### config.mk
export PLATFORM = ihp-sg13g2
export DESIGN_NAME = extrema_scheduler_flat
export DESIGN_NICKNAME = d
export VERILOG_FILES = /design/src/rtl/extrema_scheduler_if.sv /design/src/rtl/extrema_scheduler.sv /design/src/flat_wrapper.sv
export SDC_FILE = /design/constraint.sdc
export NUM_CORES = 1
export LEC_CHECK = 0
export BUFFER_PORTS_ARGS = -buffer_cell sg13g2_buf_1
export CELL_PAD_IN_SITES_DETAIL_PLACEMENT = 0
export CELL_PAD_IN_SITES_GLOBAL_PLACEMENT = 1
export CORE_MARGIN = 20
export CORE_UTILIZATION = 25
export DETAILED_ROUTE_END_ITERATION = 7
export PLACE_DENSITY_LB_ADDON = 0.1
export SLEW_MARGIN = 20
export SYNTH_ARGS = -nofsm -noshare
export SYNTH_HDL_FRONTEND = slang
export SYNTH_SLANG_ARGS = --single-unit
export TNS_END_PERCENT = 20
### constraint.sdc
create_clock -name clk -period 3.1 [get_ports clk]
set_input_delay 0.62 -clock clk [delete_from_list [all_inputs] [get_ports clk]]
set_output_delay 0.62 -clock clk [all_outputs]
set_load 0.01 [all_outputs]
### src/rtl/extrema_scheduler_if.sv
// Keypoint stream from extrema_scheduler to the descriptor stage.
// Show-ahead valid/ready: the head entry is presented while kp_valid is high.
interface extrema_scheduler_if #(
  parameter int DIMENSION   = 64,
  parameter int NUM_LAYERS  = 4,
  parameter int NUM_OCTAVES = 3
);
  localparam int XY_W  = $clog2(DIMENSION);
  localparam int OCT_W = $clog2(NUM_OCTAVES);
  localparam int LAY_W = $clog2(NUM_LAYERS);

  logic             kp_valid;
  logic             kp_ready;
  logic [XY_W-1:0]  kp_x;
  logic [XY_W-1:0]  kp_y;
  logic [OCT_W-1:0] kp_octave;
  logic [LAY_W-1:0] kp_layer;
  logic             kp_is_max;

  modport master (
    output kp_valid, kp_x, kp_y, kp_octave, kp_layer, kp_is_max,
    input  kp_ready
  );

  modport slave (
    input  kp_valid, kp_x, kp_y, kp_octave, kp_layer, kp_is_max,
    output kp_ready
  );
endinterface

### src/rtl/extrema_scheduler.sv
// Sweeps check_extrema over every adjacent DoG layer pair and queues reported extrema.
// Optional pair timeout: define EXTREMA_SCHED_TIMEOUT_EN.
module extrema_scheduler #(
  parameter int DIMENSION   = 64,
  parameter int NUM_LAYERS  = 4,
  parameter int NUM_OCTAVES = 3,
  parameter int FIFO_DEPTH  = 16
) (
  input  logic                           clk,
  input  logic                           rst_in,
  input  logic                           start,
  output logic                           busy,
  output logic                           done,
  output logic [$clog2(NUM_OCTAVES)-1:0] pair_octave,
  output logic [$clog2(NUM_LAYERS)-1:0]  pair_layer,
  output logic                           chk_enable,
  input  logic                           chk_done,
  input  logic [$clog2(DIMENSION)-1:0]   chk_x,
  input  logic [$clog2(DIMENSION)-1:0]   chk_y,
  input  logic                           chk_first_is_extremum,
  input  logic                           chk_second_is_extremum,
  input  logic                           chk_first_is_max,
  input  logic                           chk_second_is_max,
  extrema_scheduler_if.master            kp,
  output logic [15:0]                    drop_count,
  output logic                           timeout_flag
);
  localparam int XY_W  = $clog2(DIMENSION);
  localparam int OCT_W = $clog2(NUM_OCTAVES);
  localparam int LAY_W = $clog2(NUM_LAYERS);
  localparam int PTR_W = $clog2(FIFO_DEPTH);
  localparam int CNT_W = PTR_W + 1;

  typedef enum logic [2:0] {S_IDLE, S_ARM, S_GUARD, S_RUN, S_NEXT, S_FIN} state_t;

  typedef struct packed {
    logic [XY_W-1:0]  x;
    logic [XY_W-1:0]  y;
    logic [OCT_W-1:0] octave;
    logic [LAY_W-1:0] layer;
    logic             is_max;
  } kp_entry_t;

  state_t           state;
  kp_entry_t        mem [FIFO_DEPTH];
  kp_entry_t        head, entry_a, entry_b;
  logic [PTR_W-1:0] wr_ptr, rd_ptr;
  logic [CNT_W-1:0] count;
  logic [CNT_W:0]   free_slots;
  logic             pop, want_a, want_b, push_a, push_b, timeout_hit, last_pair;
  logic [1:0]       n_push, n_drop;
  logic [16:0]      drop_sum;

  // NOTE: every always_comb output gets a value on every path, so no latch can be inferred.
  always_comb begin
    pop        = (count != '0) && kp.kp_ready;
    want_a     = (state == S_RUN) && chk_first_is_extremum;
    want_b     = (state == S_RUN) && chk_second_is_extremum;
    free_slots = (CNT_W+1)'(FIFO_DEPTH) - {1'b0, count} + (CNT_W+1)'(pop);
    // With a single free slot the lower-layer entry takes it.
    push_a     = want_a && (free_slots != '0);
    push_b     = want_b && (free_slots > (CNT_W+1)'(push_a));
    n_push     = {1'b0, push_a} + {1'b0, push_b};
    n_drop     = {1'b0, want_a & ~push_a} + {1'b0, want_b & ~push_b};
    drop_sum   = {1'b0, drop_count} + 17'(n_drop);
    entry_a    = '{x: chk_x, y: chk_y, octave: pair_octave, layer: pair_layer,
                   is_max: chk_first_is_max};
    entry_b    = '{x: chk_x, y: chk_y, octave: pair_octave, layer: pair_layer + LAY_W'(1),
                   is_max: chk_second_is_max};
    last_pair  = (pair_octave == OCT_W'(NUM_OCTAVES - 1)) &&
                 (pair_layer == LAY_W'(NUM_LAYERS - 2));
  end

  // NOTE: keypoint storage has no reset; only pointers and count are cleared, and the
  // outputs are gated by kp_valid so stale contents never escape.
  always_ff @(posedge clk) begin
    if (push_a) mem[wr_ptr] <= entry_a;
    if (push_b) mem[push_a ? wr_ptr + PTR_W'(1) : wr_ptr] <= entry_b;
  end

  // NOTE: all sequential state uses non-blocking assignment so every register sees
  // pre-edge values regardless of statement order.
  always_ff @(posedge clk or negedge rst_in) begin
    if (!rst_in) begin
      wr_ptr     <= '0;
      rd_ptr     <= '0;
      count      <= '0;
      drop_count <= '0;
    end else begin
      wr_ptr     <= wr_ptr + PTR_W'(n_push);
      if (pop) rd_ptr <= rd_ptr + PTR_W'(1);
      count      <= count + CNT_W'(n_push) - CNT_W'(pop);
      drop_count <= drop_sum[16] ? 16'hFFFF : drop_sum[15:0];
    end
  end

  assign head         = mem[rd_ptr];
  assign kp.kp_valid  = (count != '0);
  assign kp.kp_x      = kp.kp_valid ? head.x      : '0;
  assign kp.kp_y      = kp.kp_valid ? head.y      : '0;
  assign kp.kp_octave = kp.kp_valid ? head.octave : '0;
  assign kp.kp_layer  = kp.kp_valid ? head.layer  : '0;
  assign kp.kp_is_max = kp.kp_valid ? head.is_max : 1'b0;

`ifdef EXTREMA_SCHED_TIMEOUT_EN
  localparam int TMO_LIMIT = 4 * DIMENSION * DIMENSION;
  localparam int TMO_W     = $clog2(TMO_LIMIT + 1);

  logic [TMO_W-1:0] tmo_cnt;

  // Fires on the cycle that completes TMO_LIMIT cycles spent in GUARD/RUN.
  assign timeout_hit = (state == S_RUN) && !chk_done && (tmo_cnt == TMO_W'(TMO_LIMIT - 1));

  always_ff @(posedge clk or negedge rst_in) begin
    if (!rst_in) begin
      tmo_cnt      <= '0;
      timeout_flag <= 1'b0;
    end else begin
      tmo_cnt <= (state == S_GUARD || state == S_RUN) ? tmo_cnt + TMO_W'(1) : '0;
      if (timeout_hit) timeout_flag <= 1'b1;
    end
  end
`else
  assign timeout_hit  = 1'b0;
  assign timeout_flag = 1'b0;
`endif

  always_ff @(posedge clk or negedge rst_in) begin
    if (!rst_in) begin
      state       <= S_IDLE;
      busy        <= 1'b0;
      done        <= 1'b0;
      chk_enable  <= 1'b0;
      pair_octave <= '0;
      pair_layer  <= '0;
    end else begin
      chk_enable <= 1'b0;
      done       <= 1'b0;
      unique case (state)
        S_IDLE: if (start) begin
          state       <= S_ARM;
          busy        <= 1'b1;
          chk_enable  <= 1'b1;
          pair_octave <= '0;
          pair_layer  <= '0;
        end
        S_ARM:   state <= S_GUARD;
        // A done left over from the previous pair is ignored here.
        S_GUARD: state <= S_RUN;
        S_RUN:   if (chk_done || timeout_hit) state <= S_NEXT;
        S_NEXT: if (last_pair) begin
          state <= S_FIN;
          busy  <= 1'b0;
          done  <= 1'b1;
        end else begin
          state      <= S_ARM;
          chk_enable <= 1'b1;
          if (pair_layer < LAY_W'(NUM_LAYERS - 2)) begin
            pair_layer <= pair_layer + LAY_W'(1);
          end else begin
            pair_layer  <= '0;
            pair_octave <= pair_octave + OCT_W'(1);
          end
        end
        S_FIN:   state <= S_IDLE;
        default: state <= S_IDLE;
      endcase
    end
  end
endmodule

### src/flat_wrapper.sv
// flat-port wrapper written by rule: the top's interface ports become plain ports
module extrema_scheduler_flat 
#(
  parameter int DIMENSION   = 64,
  parameter int NUM_LAYERS  = 4,
  parameter int NUM_OCTAVES = 3,
  parameter int FIFO_DEPTH  = 16
)
  (clk, rst_in, start, busy, done, pair_octave, pair_layer, chk_enable, chk_done, chk_x, chk_y, chk_first_is_extremum, chk_second_is_extremum, chk_first_is_max, chk_second_is_max, drop_count, timeout_flag, kp_kp_valid, kp_kp_x, kp_kp_y, kp_kp_octave, kp_kp_layer, kp_kp_is_max, kp_kp_ready);
  extrema_scheduler_if #(.DIMENSION(DIMENSION), .NUM_LAYERS(NUM_LAYERS), .NUM_OCTAVES(NUM_OCTAVES)) kp_i ();
  input  logic clk;
  input  logic rst_in;
  input  logic start;
  output logic busy;
  output logic done;
  output logic [$clog2(NUM_OCTAVES)-1:0] pair_octave;
  output logic [$clog2(NUM_LAYERS)-1:0] pair_layer;
  output logic chk_enable;
  input  logic chk_done;
  input  logic [$clog2(DIMENSION)-1:0] chk_x;
  input  logic [$clog2(DIMENSION)-1:0] chk_y;
  input  logic chk_first_is_extremum;
  input  logic chk_second_is_extremum;
  input  logic chk_first_is_max;
  input  logic chk_second_is_max;
  output logic [15:0] drop_count;
  output logic timeout_flag;
  output wire logic [$bits(kp_i.kp_valid)-1:0] kp_kp_valid;
  output wire logic [$bits(kp_i.kp_x)-1:0] kp_kp_x;
  output wire logic [$bits(kp_i.kp_y)-1:0] kp_kp_y;
  output wire logic [$bits(kp_i.kp_octave)-1:0] kp_kp_octave;
  output wire logic [$bits(kp_i.kp_layer)-1:0] kp_kp_layer;
  output wire logic [$bits(kp_i.kp_is_max)-1:0] kp_kp_is_max;
  input wire logic [$bits(kp_i.kp_ready)-1:0] kp_kp_ready;
  assign kp_kp_valid = kp_i.kp_valid;
  assign kp_kp_x = kp_i.kp_x;
  assign kp_kp_y = kp_i.kp_y;
  assign kp_kp_octave = kp_i.kp_octave;
  assign kp_kp_layer = kp_i.kp_layer;
  assign kp_kp_is_max = kp_i.kp_is_max;
  assign kp_i.kp_ready = kp_kp_ready;
  extrema_scheduler #(.DIMENSION(DIMENSION), .NUM_LAYERS(NUM_LAYERS), .NUM_OCTAVES(NUM_OCTAVES), .FIFO_DEPTH(FIFO_DEPTH)) u_core (.clk(clk), .rst_in(rst_in), .start(start), .busy(busy), .done(done), .pair_octave(pair_octave), .pair_layer(pair_layer), .chk_enable(chk_enable), .chk_done(chk_done), .chk_x(chk_x), .chk_y(chk_y), .chk_first_is_extremum(chk_first_is_extremum), .chk_second_is_extremum(chk_second_is_extremum), .chk_first_is_max(chk_first_is_max), .chk_second_is_max(chk_second_is_max), .kp(kp_i), .drop_count(drop_count), .timeout_flag(timeout_flag));
endmodule
==> summary.md, run 1 <==
| Metric | Value |
|---|---|
| Outcome | `complete, no violations` |
| Initial antenna violation count | `0` |
| Cell Chain, Critical Path | `buf_1 -> buf_1 -> mux4_1 -> mux4_1 -> and2_1 -> buf_1` |
| Share of Yosys cell area claimed by the top area cell type | `52.6%` |
| Seq/Total Area, Yosys | `52.6%` |
| Avg Cell Area, Syn | `22.2 sq um` |
| Total CTS buffers | `48` |
| Dominant synthesized flop cell | `dfrbpq_1` |
| CP most frequent cell | `buf_1` |
| Chip height | `380 microns` |
| Critical path arrival | `1.91 ns` |
| Max-slew headroom | `77.7%` |
| Max-cap violations | `0` |
| Capture point of the critical path | `kp_kp_y[1]` |
| Drt pass-1 iters | `4` |
| GPL Wtd Cong | `0.475` |
| Fmax | `396 MHz` |
| Crit. Startpoint | `u_core.rd_ptr[0]` |
| WP data required | `2.48 ns` |
| I/O pin count | `63` |
| Gates resized, CTS repair | `0` |
| Synth warnings | `1` |
| Area leader, netlist | `dfrbpq_1` |
| Pwr dens | `480 nW/um^2` |
| Yosys reg bits | `311` |
| Drt via density | `6.35` |
| # clock sinks | `311` |
| Placed instance area | `31,500 sq um` |
| Overall power | `0.0162 W` |
| Critical path class | `reg -> out` |
| Post-CTS Setup Bufs | `0` |
| RSZ-0062 raised after global routing | `false` |
| Crit path largest cell delay | `0.38 ns` |
| Class of the worst hold path | `reg -> reg` |
| Hold_buf cts | `0` |
| Clock latency on the worst-skew pair | `0.28 ns` |
| Crit path launch type | `flop` |
| H-tree depth | `3` |
| Leak Pwr | `5220 nW` |
| Commonest non-fill, non-tap cell in the layout | `dfrbpq_1` |
| Post-route DRC | `0` |
| Number of hold violations in the final report | `0` |
| Antenna cells | `0` |
| Synthesis-to-finish area growth | `16.3%` |
| Hold_ws | `0.285 ns` |
| Global-route wire length before repair | `100 mm` |
| Nets | `1,724` |
| Rows | `89` |
| Synth cell types | `38` |
| TritonCTS clock tree | `built` |
| Reg2reg start | `u_core.state[0]` |
| Critical-path top delay cell | `buf_1` |
| Setup violators final | `0` |
| Placed Cells | `1,653` |
| Routed wire length | `70.4 mm` |
| Max FO, Critical Path | `8` |
| Synth Instances | `1,306` |
| Initial Util | `25.3%` |
| Layout Cells excl Fill | `1,703` |
| CTS clock-pin slew for the worst setup and hold paths | `0.02 ns` |
| Max-fanout violation count | `0` |
| Worst Tran Pin Value | `0.559 ns` |
| Setup TNS | `0 ns` |
| Reg2reg end | `u_core.mem[12][16]` |
| Minimum clock period | `2.53 ns` |
| Reg2Reg Setup Slack | `0.73 ns` |
| CTS root buffer | `buf_16` |
| Die area | `145,000 sq um` |
| Most frequent cells in the layout | `dfrbpq_1 (311), tiehi (272), mux2_1 (231), buf_1 (195), mux4_1 (85)` |
| Final Slew Violations | `0` |
| WL/cell | `41.3 microns` |
| Fin crit share | `81.5%` |
| Hold Crit Depth | `2` |
| Initial DRC Count | `405` |
| Largest net degree at the start of global routing | `9` |
| Share of cells above drive strength 1 | `5.23%` |
| CTS max path bufs | `3` |
| Hpwl dp | `52.2 mm` |
| Tap cells | `0` |
| Max IR drop VDD | `5810 uV` |
| Vias in the first global route | `11,873` |
| Design area | `33,700 sq um` |
| Area of the core | `114,000 sq um` |
| Via count | `10,807` |
| CP endpoint kind | `output pin` |
| Final Skew | `0.00672 ns` |
| GR Overflow Total | `0` |
| Die Wd | `380 microns` |
| Global Route Usage Sum | `6.35%` |
| R2R depth | `9` |
| PortBufs | `61` |
| Detail Route Antenna Nets | `0` |
| Cell area after synthesis | `29,000 sq um` |
| Dominant cells by area after synthesis | `dfrbpq_1 (53%), mux2_1 (14%), mux4_1 (11%)` |
[flip-flops by register name, indices dropped and copies added, names as in the netlist]
register            count
u_core.mem            272
u_core.pair_octave      2
u_core.drop_count      16
u_core.pair_layer       2
u_core.chk_enable       1
u_core.rd_ptr           4
u_core.busy             1
u_core.state            3
u_core.wr_ptr           4
u_core.done             1
u_core.count            5
[cells in the mapped netlist, types with 20 or more instances]
master	instances
a221oi_1	32
a22oi_1	27
buf_1	99
dfrbpq_1	311
nor3_1	21
buf_2	34
inv_1	29
mux2_1	231
nand3_1	43
and2_1	28
nand2_1	73
nor2_1	50
a21oi_1	28
o21ai_1	68
nand2b_1	20
mux4_1	85
[routing by layer]
metal,vias to the layer above,GRT usage [%],wire length (microns)
Metal3,112,10.9,33100
Metal2,5070,14.9,36700
Metal1,5619,-,-
Metal5,-,0,28
Metal4,6,0,540
[power by group]
part,internal (W),switching [W]
Sequential,0.00743,0.000616
Combinational,0.00253,0.00203
Clock,0.00230,0.00127
[how the worst min path moves through the flow]
stage                         to              start
6_report       u_core.mem[14][4]  u_core.mem[14][4]
5_1_grt        u_core.mem[10][0]  u_core.mem[10][0]
4_1_cts         u_core.mem[6][4]   u_core.mem[6][4]
3_5_place_dp   u_core.mem[10][4]  u_core.mem[10][4]
3_3_place_gp    u_core.mem[2][4]   u_core.mem[2][4]
2_1_floorplan   u_core.mem[5][4]   u_core.mem[5][4]
[layout make-up]
type                    instances  area (sq um)
clock buffers                  49          2220
inverters                      29           158
clock inverters                 1          5.44
repair buffers                219          1730
multi-input cells             821         12400
tie cells                     273          1980
flip-flops and latches        311         15200
fillers                      7502         80600
[per-stage QoR]
stage	utilization [%]	worst slack, ns
floorplan	-	1.16
global placement	27.5	0.418
detailed placement	27.5	0.454
CTS	29.5	0.450
global route	29.5	0.380
finish	29.5	0.574
[cells by family after synthesis]
family                    count (synthesis)  share of synthesized area [%]
AOI/OAI and AO/OA                       171                           6.33
xor gates and xnor gates                 11                          0.551
buffers and inverters                   172                           4.65
DFF                                     311                           52.6
muxes                                   316                           25.6
other                                     2                         0.0501
and+or+nand+nor                         323                           10.2
[worst max-delay path: cells and delay by family, from the launching register on]
family                 cells  cell delay (ns)
and+or+nand+nor            1             0.08
muxes                      2             0.47
DFF                        1             0.33
buffers and inverters      3             0.74
(Power assumes the default switching activity.)
==> inputs of run 2 (changes only) <==
==> constraint.sdc (replaced) <==
create_clock -name clk -period 2.5 [get_ports clk]
set_input_delay 0.5 -clock clk [delete_from_list [all_inputs] [get_ports clk]]
set_output_delay 0.5 -clock clk [all_outputs]
set_load 0.01 [all_outputs]
==> run 2 against run 1 <==
Worst hold slack lost 0.0019 ns. Global-route usage is essentially flat. Die area is the same. Sequential power grew 24%. Critical path depth grew 2. Sequential share of layout area shrank 0.20 points. Register-to-register slack lost 0.32 ns. Critical path type unchanged.
==> summary.md, run 2 (same netlist as run 1, synthesis figures left out) <==
| Metric | Value |
|---|---|
| Via count | `10,813` |
| Synthesis-to-finish area growth | `16.8%` |
| Nets | `1,736` |
| Fin crit share | `93.2%` |
| Initial DRC Count | `410` |
| WL Metal4 | `497 microns` |
| Largest net degree at the start of global routing | `9` |
| Leak Pwr | `5200 nW` |
| TritonCTS clock tree | `built` |
| Rows | `89` |
| Die Wd | `380 microns` |
| Critical path arrival | `1.83 ns` |
| Hold_buf cts | `0` |
| Die area | `145,000 sq um` |
| Post-route DRC | `0` |
| Max-slew headroom | `77.4%` |
| CTS max path bufs | `3` |
| Fmax | `429 MHz` |
| Clock latency on the worst-skew pair | `0.28 ns` |
| CTS clock-pin slew for the worst setup and hold paths | `0.02 ns` |
| Global-route wire length before repair | `101 mm` |
| Max-fanout violation count | `0` |
| Worst Tran Pin Value | `0.567 ns` |
| Total CTS buffers | `48` |
| Class of the worst hold path | `reg -> reg` |
| Biggest regs | `u_core.mem x272, u_core.drop_count x16, u_core.count x5` |
| Number of hold violations in the final report | `0` |
| Pwr dens | `593 nW/um^2` |
| Initial Util | `25.3%` |
| GR Overflow Total | `0` |
| Metal2 Wirelength | `36.3 mm` |
| Minimum clock period | `2.33 ns` |
| Hpwl dp | `52.3 mm` |
| Detail Route Antenna Nets | `0` |
| PortBufs | `61` |
| Global Route Usage Sum | `6.35%` |
| Routed wire length | `70.1 mm` |
| Max IR drop VDD | `5640 uV` |
| Critical path class | `reg -> out` |
| Setup violators final | `0` |
| Max FO, Critical Path | `8` |
| Hold_ws | `0.283 ns` |
| Tap cells | `0` |
| # clock sinks | `311` |
| CTS root buffer | `buf_16` |
| Largest reg by FF count | `u_core.mem` |
| Post-CTS Setup Bufs | `0` |
| Metal3 Wirelength | `33.2 mm` |
| Most frequent cells in the layout | `dfrbpq_1 (311), tiehi (272), mux2_1 (231), buf_1 (186), mux4_1 (85)` |
| Area of the core | `114,000 sq um` |
| Drt via density | `6.30` |
| Drt pass-1 iters | `5` |
| Outcome | `complete, no violations` |
| Share of cells above drive strength 1 | `6.41%` |
| Final Skew | `0.00714 ns` |
| Vias in the first global route | `12,028` |
| Max-cap violations | `0` |
| WL/cell | `40.9 microns` |
| GPL Wtd Cong | `0.474` |
| H-tree depth | `3` |
| Commonest non-fill, non-tap cell in the layout | `dfrbpq_1` |
| RSZ-0062 raised after global routing | `false` |
| Setup TNS | `0 ns` |
| I/O pin count | `63` |
| Chip height | `380 microns` |
| Initial antenna violation count | `0` |
| Filler Cells Inserted | `7,504` |
| Final Slew Violations | `0` |
| CP endpoint kind | `output pin` |
| Gates resized, CTS repair | `0` |
| Number of flip-flops in the largest register | `272` |
| Antenna cells | `0` |
| Crit path launch type | `flop` |
| WP data required | `2.00 ns` |
-- run 2: routing by layer --
layer / global-route usage [%] / up-vias / share of wire [%]
Metal5: 0 / - / 0
Metal4: 0.0320 / 0 / 0.71
Metal3: 11.0 / 71 / 47
Metal2: 14.7 / 5103 / 52
Metal1: - / 5639 / -
-- run 2: layout make-up --
cell class              instances  area (sq um)  share of cell area [%]
repair buffers                231          1870                    5.54
multi-input cells             821         12400                    36.6
clock buffers                  49          2220                    6.57
tie cells                     273          1980                    5.85
inverters                      29           158                   0.466
flip-flops and latches        311         15200                    45.0
clock inverters                 1          5.44                  0.0161
-- run 2: stage by stage --
step | total power, W | worst slack [ns] | cells | area (sq um) | utilization (%)
after floorplan | 0.0141 | 0.676 | 1577 | 30900 | -
after global placement | 0.0159 | 0.0935 | 1664 | 31600 | 27.7
after detailed placement | 0.0158 | 0.103 | 1665 | 31600 | 27.7
after CTS | 0.0203 | 0.0340 | 1715 | 33900 | 29.6
after global routing | 0.0211 | 0.00266 | 1715 | 33900 | 29.6
final | 0.0201 | 0.171 | 1715 | 33900 | 29.6
-- run 2: worst paths after layout --
check                                  start                     to  slack (ns)  depth (start not counted)
setup / recovery            u_core.rd_ptr[1]             kp_kp_x[2]        0.17                          8
hold / removal             u_core.mem[10][0]      u_core.mem[10][0]        0.28                          2
setup reg to reg             u_core.count[0]       u_core.mem[5][9]        0.41                          7
hold reg to reg            u_core.mem[10][0]      u_core.mem[10][0]        0.28                          2
max in group asynchronous             rst_in       u_core.rd_ptr[0]        1.43                          3
min in group asynchronous             rst_in  u_core.drop_count[15]        0.56                          1
-- run 2: report_power, final --
group	internal, W	switching [W]
clock	0.00285	0.00157
sequential	0.00921	0.000753
combinational	0.00317	0.00251
-- run 2: worst max-delay path: stages (launching register included) --
cell	delay (ns)
dfrbpq_1	0.28
buf_8	0.13
buf_1	0.24
buf_2	0.17
buf_2	0.17
mux4_1	0.19
mux4_1	0.19
and2_1	0.08
buf_1	0.09
